## src/rtl/noc_local_if_pkg.sv

```systemverilog
// Shared packet layout for the mesh local-port interface: field positions,
// widths and the packed body that travels through the FIFOs.
package noc_local_if_pkg;

  localparam int ID_W      = 4;
  localparam int SEQ_W     = 7;
  localparam int DATA_W    = 32;
  localparam int DROP_W    = 8;
  localparam int PKT_W     = 48;
  localparam int VALID_BIT = 47;
  localparam int BODY_W    = 47;

  localparam int DEST_LSB  = 43;
  localparam int SRC_LSB   = 39;
  localparam int SEQ_LSB   = 32;

  // Everything below the valid bit; valid is implied by FIFO occupancy.
  typedef struct packed {
    logic [ID_W-1:0]   dest;
    logic [ID_W-1:0]   src;
    logic [SEQ_W-1:0]  seq;
    logic [DATA_W-1:0] data;
  } pkt_body_t;

endpackage

```

## src/rtl/noc_fifo.sv

```systemverilog
// Synchronous FIFO with full/empty/count. A push while full is accepted only
// when a pop happens on the same edge.
module noc_fifo #(
  parameter int WIDTH = 47,
  parameter int DEPTH = 4
) (
  input  logic                     clk,
  input  logic                     nreset,
  input  logic                     push,
  input  logic [WIDTH-1:0]         wdata,
  input  logic                     pop,
  output logic [WIDTH-1:0]         rdata,
  output logic                     full,
  output logic                     empty,
  output logic [$clog2(DEPTH):0]   count
);

  localparam int AW = $clog2(DEPTH);
  localparam int CW = AW + 1;

  logic [WIDTH-1:0] mem [DEPTH];
  logic [AW-1:0]    wr_ptr;
  logic [AW-1:0]    rd_ptr;
  logic             wr_en;
  logic             rd_en;

  assign full  = (count == CW'(DEPTH));
  assign empty = (count == '0);
  assign rd_en = pop && !empty;
  assign wr_en = push && (!full || rd_en);
  assign rdata = mem[rd_ptr];

  always_ff @(posedge clk) begin
    if (!nreset) begin
      wr_ptr <= '0;
      rd_ptr <= '0;
      count  <= '0;
    end else begin
      if (wr_en) wr_ptr <= wr_ptr + AW'(1);
      if (rd_en) rd_ptr <= rd_ptr + AW'(1);
      case ({wr_en, rd_en})
        2'b10:   count <= count + CW'(1);
        2'b01:   count <= count - CW'(1);
        default: count <= count;
      endcase
    end
  end

  always_ff @(posedge clk) begin
    if (wr_en) mem[wr_ptr] <= wdata;
  end

endmodule

```

## src/rtl/noc_local_if.sv

```systemverilog
// Core-side network interface for one mesh switch: TX packetizer with a
// registered injection stage, RX ejection queue with drop/misroute tracking.
module noc_local_if
  import noc_local_if_pkg::*;
#(
  parameter int ID           = 0,
  parameter int PACKET_WIDTH = 48,
  parameter int TX_DEPTH     = 4,
  parameter int RX_DEPTH     = 4
) (
  input  logic                    clk,
  input  logic                    nreset,
  input  logic                    tx_valid,
  output logic                    tx_ready,
  input  logic [3:0]              tx_dest,
  input  logic [31:0]             tx_data,
  output logic                    rx_valid,
  input  logic                    rx_ready,
  output logic [3:0]              rx_src,
  output logic [6:0]              rx_seq,
  output logic [31:0]             rx_data,
  output logic [PACKET_WIDTH-1:0] pkt_to_sw,
  input  logic                    busy_in,
  input  logic [PACKET_WIDTH-1:0] pkt_from_sw,
  output logic                    busy_out,
  output logic [7:0]              drop_cnt,
  output logic                    misroute
);

  localparam int TCW = $clog2(TX_DEPTH) + 1;
  localparam int RCW = $clog2(RX_DEPTH) + 1;

  // Handshakes: a core transfer happens at a rising edge where valid && ready;
  // valid never waits on ready, and the offered item holds until it transfers.

  logic [PACKET_WIDTH-1:0] stage_q;
  logic [SEQ_W-1:0]        seq_q;
  logic [DROP_W-1:0]       drop_q;
  logic                    misroute_q;

  pkt_body_t        tx_body;
  logic [BODY_W-1:0] tx_head;
  logic             tx_push;
  logic             tx_pop;
  logic             tx_full;
  logic             tx_empty;
  logic [TCW-1:0]   unused_tx_count;
  logic             stage_load;

  logic [BODY_W-1:0] rx_head;
  logic             rx_in_valid;
  logic             rx_push;
  logic             rx_pop;
  logic             rx_full;
  logic             rx_empty;
  logic [RCW-1:0]   rx_count;
  logic             rx_drop;
  logic [ID_W-1:0]  unused_rx_dest;

  // ---------------- TX path ----------------
  assign tx_ready = nreset && !tx_full;
  assign tx_push  = tx_valid && tx_ready;
  assign tx_body  = '{dest: tx_dest, src: ID_W'(ID), seq: seq_q, data: tx_data};

  // The stage refills whenever it is empty or its packet leaves this edge.
  assign stage_load = !stage_q[VALID_BIT] || !busy_in;
  assign tx_pop     = stage_load && !tx_empty;

  noc_fifo #(.WIDTH(BODY_W), .DEPTH(TX_DEPTH)) u_tx_fifo (
    .clk    (clk),
    .nreset (nreset),
    .push   (tx_push),
    .wdata  (tx_body),
    .pop    (tx_pop),
    .rdata  (tx_head),
    .full   (tx_full),
    .empty  (tx_empty),
    .count  (unused_tx_count)
  );

  always_ff @(posedge clk) begin
    if (!nreset) begin
      stage_q <= '0;
      seq_q   <= '0;
    end else begin
      if (stage_load) stage_q <= tx_empty ? '0 : {1'b1, tx_head};
      if (tx_push)    seq_q   <= seq_q + SEQ_W'(1);
    end
  end

  assign pkt_to_sw = stage_q;

  // ---------------- RX path ----------------
  assign rx_in_valid = nreset && pkt_from_sw[VALID_BIT];
  assign rx_pop      = rx_valid && rx_ready;
  assign rx_push     = rx_in_valid && (!rx_full || rx_pop);
  assign rx_drop     = rx_in_valid && !rx_push;

  noc_fifo #(.WIDTH(BODY_W), .DEPTH(RX_DEPTH)) u_rx_fifo (
    .clk    (clk),
    .nreset (nreset),
    .push   (rx_push),
    .wdata  (pkt_from_sw[BODY_W-1:0]),
    .pop    (rx_pop),
    .rdata  (rx_head),
    .full   (rx_full),
    .empty  (rx_empty),
    .count  (rx_count)
  );

  always_ff @(posedge clk) begin
    if (!nreset) begin
      drop_q     <= '0;
      misroute_q <= 1'b0;
    end else begin
      if (rx_drop && drop_q != {DROP_W{1'b1}}) drop_q <= drop_q + DROP_W'(1);
      if (rx_in_valid && pkt_from_sw[DEST_LSB +: ID_W] != ID_W'(ID)) misroute_q <= 1'b1;
    end
  end

  assign rx_valid       = nreset && !rx_empty;
  assign rx_src         = rx_head[SRC_LSB +: ID_W];
  assign rx_seq         = rx_head[SEQ_LSB +: SEQ_W];
  assign rx_data        = rx_head[DATA_W-1:0];
  assign unused_rx_dest = rx_head[DEST_LSB +: ID_W];

  // Leaves room for the packet the switch may already have launched.
  assign busy_out = nreset && (rx_count >= RCW'(RX_DEPTH - 1));
  assign drop_cnt = drop_q;
  assign misroute = misroute_q;

endmodule
```

## config.mk

```make
export PLATFORM = asap7
export DESIGN_NAME = noc_local_if
export DESIGN_NICKNAME = d
export VERILOG_FILES = /design/src/rtl/noc_local_if_pkg.sv /design/src/rtl/noc_fifo.sv /design/src/rtl/noc_local_if.sv
export SDC_FILE = /design/constraint.sdc
export NUM_CORES = 1
export LEC_CHECK = 0
export BUFFER_PORTS_ARGS = -buffer_cell BUFx2_ASAP7_75t_R
export CAP_MARGIN = 20
export CORE_ASPECT_RATIO = 0.75
export CORE_UTILIZATION = 45
export CORNER = TC
export CTS_CLUSTER_DIAMETER = 10
export DETAILED_ROUTE_END_ITERATION = 6
export GPL_TIMING_DRIVEN = 1
export PLACE_DENSITY = 0.69
export SYNTH_ARGS = -nofsm -noshare
export SYNTH_HDL_FRONTEND = slang
export SYNTH_HIERARCHICAL = 1
export SYNTH_MINIMUM_KEEP_SIZE = 0
export SYNTH_SLANG_ARGS = --single-unit
```

## constraint.sdc

```tcl
# times in ps, capacitances in fF
create_clock -name clk -period 660 [get_ports clk]
set_clock_uncertainty 10 [all_clocks]
set_input_delay 99 -clock clk [delete_from_list [all_inputs] [get_ports clk]]
set_output_delay 99 -clock clk [all_outputs]
set_load 0.5 [all_outputs]
```

==> impl_metrics.yaml, run 1 <==
run_status:
  outcome: "finished, violations left"
  violations: "slew limit"
sta:
  finalSetupViolCount: 0
  relSlewSlack_pct: -33.1
  period_minus_slack_ps: 554
  post-route-period-util_pct: 84.0
  hold_viol_final: 0
  tns_ps: 0
  worst-slew-pin-transition_ps: 426
  grt_setup_unrepaired: "false"
  maxSlewViolCount: 248
  max_freq_ghz: 1.80
layout:
  syn_to_final_growth_pct: 3.78
  fillers: 3404
  final_layout_size_suffix_gt1_share_pct: 25.0
  diodes: 0
  fin_cells: 2859
  layout.nets: 2720
critical_path:
  reg2reg_setup_slack_ps: 106
  critPathKind: "flip-flop to flip-flop"
  r2r-end: "u_rx_fifo/mem[1][29]"
  worst-path-buf-inv: 2
  cp-start-kind: "flip-flop"
  required_ps: 735
  worst-path-stages: 7
  slowest_delay_ps: 87
  worstPathArrival_ps: 629
  reg2reg_depth: 7
  cp-end-kind: "flip-flop"
  path_cells: "AND3x1 > INVx1 > AND3x1 > OR4x1 > BUFx10 > AND4x1 > AO21x2"
  path_max_fanout: 139
  cpLargestDelayFamily: "simple AND/OR/NAND/NOR gates"
  crit_top_cell: "AND3x1"
  reg2reg_from: "u_rx_fifo/count[1]"
  slowest_stage: "DFFHQNx1"
floorplan:
  rows: 84
  ioPinCount: 192
  coreArea_um2: 693
  die_y_um: 25.0
  dieArea_um2: 815
  start_util_pct: 45.7
  die_w_um: 32.6
routing:
  wl_mm: 7.04
  drt.antenna.violating_nets: 0
  wl_m3_mm: 3.21
  drc: 0
  wl_m2_mm: 2.88
  drtIter0Drc: 556
  vias_per_cell: 7.97
  m4_length_um: 674
  vias: 22800
  dr.pass1.iters: 5
  route.detailed.wl_per_inst_um: 2.46
clock_network:
  cts_resized: 0
  cts_tree: "done"
  cts.sinks: 442
  numCtsBuffers: 25
  clk_latency_ps: 109
  path_clk_slew_ps: 19
  ctsHoldBuffers: 0
  htree_levels: 1
  clk_path_buf_depth: 3
  cts_setup_buffers: 0
  root_buffer: "BUFx8"
global_route:
  grt_pass1_wl_mm: 10.8
  grt.overflow.total: 0
  grt_pass1_vias: 20700
  track_usage_pct: 9.99
  grt_start_max_net_pins: 201
power_and_ir_drop:
  ir_drop_uv: 2470
  leakage_nw: 306
  powerDensity_mw_per_mm2: 6050
worst_hold_path:
  hold_path.class: "primary input to flip-flop"
  hold_end: "u_tx_fifo/mem[3][22]"
  min_from: "tx_data[22]"
  min_path_cells: 3
synth:
  ys_warn_count: 34
  syn_avg_cell_area_um2: 0.120
  synth_cells: 2630
  mappedNetlistArea_um2: 317
placed_design:
  port_buffers: 191
  dp.cells: 2813
  gp_congestion: 0.543
  hpwlAfterDp_mm: 4.01
flow_run:
  maxCapViolations: 0
-- through the flow --
step	hold slack [ps]	utilization [%]	setup WS, ps	total power, mW	cell area (µm²)
final	18.3	47.4	106	1.99	329
after global routing	12.0	47.4	130	2.03	329
after CTS	22.4	47.3	146	1.99	328
after detailed placement	43.5	45.6	189	1.39	316
after global placement	42.9	45.6	199	1.38	316
after floorplan	41.6	-	233	1.33	317
-- worst max path at each step --
stage                  startpoint              endpoint  slack [ps]
6_report       u_rx_fifo/count[1]  u_rx_fifo/mem[1][29]         106
3_3_place_gp   u_tx_fifo/count[1]   u_tx_fifo/wr_ptr[1]         199
3_5_place_dp   u_tx_fifo/count[1]   u_tx_fifo/wr_ptr[1]         189
4_1_cts                 flip-flop           rx_data[13]         146
5_1_grt                 flip-flop             rx_seq[3]         130
2_1_floorplan  u_tx_fifo/count[1]   u_tx_fifo/mem[2][6]         233
-- sequential cells by signal, summed over array words and instances, names as in the netlist, named ones only --
name              flops
drop_cnt              8
misroute              1
pkt_to_sw            48
seq_q                 7
u_rx_fifo/count       3
u_rx_fifo/mem       172
u_rx_fifo/rd_ptr      2
u_rx_fifo/wr_ptr      2
u_tx_fifo/count       3
u_tx_fifo/mem       188
u_tx_fifo/rd_ptr      2
u_tx_fifo/wr_ptr      2
-- per-layer routing --
| metal | up-vias | share of wire, % | global-route usage [%] |
|---|---|---|---|
| M7 | - | 0 | 0 |
| M6 | 0 | 0 | 0 |
| M5 | 0 | 3.8 | 2.33 |
| M4 | 201 | 9.6 | 1.86 |
| M3 | 1379 | 46 | 19.3 |
| M2 | 12300 | 41 | 25.2 |
| M1 | 8927 | - | - |
-- worst register-to-register path, stage by stage, from the launching register on --
cell,delay (ps)
DFFHQNx1,87
AND3x1,62
INVx1,21
AND3x1,38
OR4x1,60
BUFx10,41
AND4x1,193
AO21x2,27
-- where the power goes --
group / total, mW / internal [mW] / switching [mW]
registers: 1.03 / 0.967 / 0.0594
clock network: 0.626 / 0.332 / 0.294
logic: 0.334 / 0.183 / 0.151
-- final cells by class --
type | count | area (µm²) | area share (%)
clock inverter | 9 | 1.57 | 0.479
inverter | 445 | 19.8 | 6.02
tie | 16 | 0.700 | 0.213
sequential | 442 | 129 | 39.2
clock buffer | 35 | 10.0 | 3.05
timing repair buffer | 226 | 18.4 | 5.61
multi-input combinational | 1475 | 143 | 43.5
tap | 211 | 6.15 | 1.87
-- layout by cell type, fill, tap and decap left out, types with 23 or more instances in the layout --
cell type	count
NOR2x1	98
OA21x2	54
DFFHQNx1	440
INVx1	436
BUFx3	23
AND4x1	362
AO21x1	352
OA211x2	96
NAND2x1	97
OR3x1	29
AO21x2	195
AND3x1	114
BUFx2	192
No activity file was read; power rests on OpenSTA's default activity.
==> run 2: changes to the inputs <==
==> constraint.sdc (replaced) <==
# times in ps, capacitances in fF
create_clock -name clk -period 530 [get_ports clk]
set_clock_uncertainty 10 [all_clocks]
set_input_delay 79.5 -clock clk [delete_from_list [all_inputs] [get_ports clk]]
set_output_delay 79.5 -clock clk [all_outputs]
set_load 0.5 [all_outputs]
==> run 2 against run 1 <==
The flow still finishes with violations (slew limit). Global-route usage is essentially flat. Count of clock-buffer cells in the layout shrank 1. Combinational power grew 25%. Sequential power grew 24%. Critical endpoint unchanged. Clock power grew 21%. Total power grew 23%. Via count grew 0.80%.
==> impl_metrics.yaml, run 2 (synthesis results as in run 1) <==
critical_path:
  cpLargestDelayFamily: "simple AND/OR/NAND/NOR gates"
  path_max_fanout: 181
  path_cells: "AND3x1 > INVx1 > AND3x1 > OA211x2 > BUFx10 > AND4x1 > AO21x2"
  critPathKind: "flip-flop to flip-flop"
  cp-start-kind: "flip-flop"
  required_ps: 597
  reg2reg_from: "u_rx_fifo/count[0]"
  reg2reg_depth: 7
  cp-startpoint: "u_rx_fifo/count[0]"
  crit_top_cell: "AND3x1"
  cp-end-kind: "flip-flop"
  worstPathArrival_ps: 579
  worst-path-buf-inv: 2
  worst-path-stages: 7
  reg2reg_setup_slack_ps: 18
  slowest_stage: "DFFHQNx1"
  slowest_delay_ps: 79
global_route:
  track_usage_pct: 10.0
  grt_start_max_net_pins: 182
  grt_pass1_vias: 20600
  grt_pass1_wl_mm: 10.8
  grt.overflow.total: 0
sta:
  worst-slew-pin-transition_ps: 353
  finalSetupViolCount: 0
  max_freq_ghz: 1.95
  relSlewSlack_pct: -10.3
  maxSlewViolCount: 48
  hold_viol_final: 0
  tns_ps: 0
  period_minus_slack_ps: 512
  grt_setup_unrepaired: "false"
  post-route-period-util_pct: 96.5
layout:
  diodes: 0
  largest_reg_flops: 188
  multi_input_area_um2: 143
  top_register: "u_tx_fifo/mem"
  fillers: 3481
  layout.nets: 2724
  syn_to_final_growth_pct: 3.56
  design_area_um2: 328
  layout_common_cells: "DFFHQNx1, INVx1, AND4x1, AO21x1, AO21x2"
  final_common_cell: "DFFHQNx1"
  seqCellArea_um2: 129
  final_layout_size_suffix_gt1_share_pct: 25.2
routing:
  dr.pass1.iters: 4
  vias_per_cell: 8.02
  wl_m2_mm: 2.89
  wl_m3_mm: 3.21
  vias: 23000
  drtIter0Drc: 704
  top_layer: "M5"
  drt.antenna.violating_nets: 0
  route.detailed.wl_per_inst_um: 2.46
  drc: 0
  wl_mm: 7.05
  m4_length_um: 684
floorplan:
  start_util_pct: 45.7
  die_y_um: 25.0
  rows: 84
  dieArea_um2: 815
  ioPinCount: 192
  die_w_um: 32.6
  coreArea_um2: 693
clock_network:
  htree_levels: 1
  path_clk_slew_ps: 19
  cts_resized: 0
  cts_setup_buffers: 0
  cts_tree: "done"
  cts.sinks: 442
  numCtsBuffers: 25
  clk_latency_ps: 97
  root_buffer: "BUFx8"
  ctsHoldBuffers: 0
  clk_path_buf_depth: 3
power_and_ir_drop:
  ir_drop_uv: 3050
  powerDensity_mw_per_mm2: 7480
  leakage_nw: 306
  power_mw: 2.45
placed_design:
  place_area_um2: 317
  gp_congestion: 0.558
  hpwlAfterDp_mm: 4.09
  port_buffers: 191
worst_hold_path:
  min_path_cells: 3
  hold_path.class: "primary input to flip-flop"
  min_from: "tx_data[5]"
run_status:
  violations: "slew limit"
  outcome: "finished, violations left"
flow_run:
  maxCapViolations: 0
-- run 2: report_power, final --
| part | switching, mW | leakage (nW) | internal (mW) |
|---|---|---|---|
| sequential | 0.0746 | 99.3 | 1.20 |
| combinational | 0.189 | 190 | 0.227 |
| clock | 0.367 | 16.2 | 0.389 |
-- run 2: through the flow --
step / util (%) / setup WS, ps / instances / hold slack, ps
6_report: 47.3 / 18.3 / 2863 / 9.13
2_1_floorplan: - / 103 / 2645 / 41.6
4_1_cts: 47.3 / 84.2 / 2863 / 3.73
5_1_grt: 47.3 / 36.7 / 2863 / 3.13
3_3_place_gp: 45.7 / 89.9 / 2819 / 42.9
3_5_place_dp: 45.7 / 90.0 / 2819 / 44.2
-- run 2: layout make-up --
cell class | instances | share of cell area (%)
multi-input combinational | 1475 | 43.6
sequential | 442 | 39.3
inverter | 445 | 6.03
timing repair buffer | 230 | 5.62
clock buffer | 34 | 2.88
tap | 211 | 1.88
clock inverter | 10 | 0.449
tie | 16 | 0.213
-- run 2: worst paths after layout --
path / to
worst max-delay path: u_rx_fifo/mem[1][29]
worst min-delay path: u_tx_fifo/mem[2][5]
worst max register to register: u_rx_fifo/mem[1][29]
worst min register to register: u_tx_fifo/mem[0][22]
-- run 2: worst reg2reg max path: stages (launching register included) --
cell and delay, ps:
DFFHQNx1 79, AND3x1 51, INVx1 23, AND3x1 49, OA211x2 40, BUFx10 41
AND4x1 180, AO21x2 19
-- run 2: per-layer routing --
metal / vias to the layer above / track usage, %
M1: 8935 / -
M2: 12300 / 25.5
M3: 1486 / 19.1
M4: 202 / 1.73
M5: 0 / 2.43
M6: 0 / 0
M7: - / 0
==> run 3: changes to the inputs <==
--- a/config.mk
+++ b/config.mk
@@ -8,12 +8,13 @@
 export BUFFER_PORTS_ARGS = -buffer_cell BUFx2_ASAP7_75t_R
 export CAP_MARGIN = 20
 export CORE_ASPECT_RATIO = 0.75
-export CORE_UTILIZATION = 45
+export CORE_UTILIZATION = 61
 export CORNER = TC
 export CTS_CLUSTER_DIAMETER = 10
 export DETAILED_ROUTE_END_ITERATION = 6
 export GPL_TIMING_DRIVEN = 1
-export PLACE_DENSITY = 0.69
+export PLACE_DENSITY = 0.87
+export SETUP_SLACK_MARGIN = 10.0
 export SYNTH_ARGS = -nofsm -noshare
 export SYNTH_HDL_FRONTEND = slang
 export SYNTH_HIERARCHICAL = 1
==> run 3 against run 2 <==
The run still ends with slew limit unresolved. Sequential power hardly changed. Combinational power hardly changed. Routed wire length is 4.5% lower. Fmax is 3.2% lower. Hold slack better by 0.46 ps. Highest routed layer unchanged. Critical endpoint is now u_rx_fifo/mem[3][37]. Critical path type unchanged. Critical path depth stayed put.
==> impl_metrics.yaml, run 3 (synthesis results as in run 1) <==
sta:
  grt_setup_unrepaired: "false"
  period_minus_slack_ps: 529
  worst-slew-pin-transition_ps: 357
  relSlewSlack_pct: -11.5
  maxSlewViolCount: 66
  max_freq_ghz: 1.89
  post-route-period-util_pct: 99.7
  tns_ps: 0
  hold_viol_final: 0
  finalSetupViolCount: 0
floorplan:
  start_util_pct: 62.1
  die_w_um: 28.3
  coreArea_um2: 510
  ioPinCount: 192
  rows: 72
  dieArea_um2: 615
  die_y_um: 21.7
layout:
  layout.nets: 2724
  layout_common_cells: "DFFHQNx1, INVx1, AND4x1, AO21x1, AO21x2"
  final_common_cell: "DFFHQNx1"
  largest_reg_flops: 188
  final_layout_size_suffix_gt1_share_pct: 25.1
  design_area_um2: 326
  diodes: 0
  finish.utilization_pct: 64.0
  fin_cells: 2831
  top_register: "u_tx_fifo/mem"
  fillers: 2485
  syn_to_final_growth_pct: 3.12
global_route:
  grt.overflow.total: 0
  grt_pass1_wl_mm: 10.5
  grt_start_max_net_pins: 156
  grt_pass1_vias: 20900
  track_usage_pct: 12.6
critical_path:
  slowest_stage: "DFFHQNx1"
  path_cells: "AND3x1 > INVx1 > AND3x1 > OA211x2 > BUFx10 > AND4x1 > AO21x1"
  cp-startpoint: "u_rx_fifo/count[1]"
  worst-path-buf-inv: 2
  required_ps: 599
  cp-end-kind: "flip-flop"
  worstPathArrival_ps: 597
  cpLargestDelayFamily: "simple AND/OR/NAND/NOR gates"
  critPathKind: "flip-flop to flip-flop"
  r2r-end: "u_rx_fifo/mem[3][37]"
  crit_top_cell: "AND3x1"
  slowest_delay_ps: 83
  reg2reg_depth: 7
  reg2reg_setup_slack_ps: 1
  cp-start-kind: "flip-flop"
  path_max_fanout: 129
  reg2reg_from: "u_rx_fifo/count[1]"
  worst-path-stages: 7
  endpoint: "u_rx_fifo/mem[3][37]"
clock_network:
  clk_latency_ps: 97
  root_buffer: "BUFx8"
  cts_tree: "done"
  path_clk_slew_ps: 17
  clk_path_buf_depth: 3
  cts.sinks: 442
  cts_setup_buffers: 0
  cts_resized: 0
  numCtsBuffers: 23
  htree_levels: 1
  ctsHoldBuffers: 0
worst_hold_path:
  hold_path.class: "primary input to flip-flop"
  min_from: "pkt_from_sw[19]"
routing:
  m4_length_um: 947
  route.detailed.wl_per_inst_um: 2.38
  wl_m3_mm: 3.12
  wl_mm: 6.74
  drt.antenna.violating_nets: 0
  drtIter0Drc: 683
  vias_per_cell: 8.22
  drc: 0
  vias: 23300
  dr.pass1.iters: 4
  wl_m2_mm: 2.46
placed_design:
  hpwlAfterDp_mm: 3.93
  dp.cells: 2791
  place_area_um2: 316
  port_buffers: 191
  gp_congestion: 0.571
power_and_ir_drop:
  leakage_nw: 306
  power_mw: 2.42
  powerDensity_mw_per_mm2: 7410
  ir_drop_uv: 3790
flow_run:
  maxCapViolations: 0
run_status:
  violations: "slew limit"
  outcome: "finished, violations left"
## run 3: worst min-delay path by stage
stage,cells past startpoint,to,slack (ps)
6_report,3,u_rx_fifo/mem[0][19],10
5_1_grt,3,u_rx_fifo/mem[3][22],4
4_1_cts,3,u_rx_fifo/mem[3][22],1
3_5_place_dp,1,u_tx_fifo/mem[0][22],44
3_3_place_gp,1,u_tx_fifo/mem[0][22],43
2_1_floorplan,1,u_rx_fifo/mem[0][22],42
## run 3: final cells by class
cell class,instances,area [µm²],share of cell area [%]
Multi-Input combinational cell,1475,143,43.8
Tie cell,16,0.700,0.214
Clock buffer,34,9.30,2.85
Tap cell,181,5.28,1.62
Timing Repair Buffer,232,18.7,5.74
Inverter,445,19.8,6.06
Clock inverter,6,0.787,0.241
Sequential cell,442,129,39.5
## run 3: stage by stage
| stage | hold WS (ps) | setup WS, ps |
|---|---|---|
| global placement | 42.7 | 75.8 |
| detailed placement | 44.0 | 62.9 |
| finish | 9.59 | 1.43 |
| CTS | 1.08 | 50.6 |
| global route | 3.96 | 23.6 |
| floorplan | 41.6 | 103 |
## run 3: power breakdown
group	internal (mW)	switching [mW]
clock	0.375	0.347
combinational	0.227	0.189
sequential	1.20	0.0752
## run 3: worst reg2reg max path, stage delays in order, from the launching register on
cell      delay, ps
DFFHQNx1         83
AND3x1           52
INVx1            23
AND3x1           49
OA211x2          55
BUFx10           37
AND4x1          184
AO21x1           18
## run 3: layer usage
metal  share of wire, %  GRT usage [%]  vias to the layer above
M5                  3.1           2.44                        0
M2                   37           31.8                    12300
M6                    0              0                        0
M7                    0              0                        -
M4                   14           3.38                      181
M1                    -              -                     8933
M3                   46           24.2                     1882
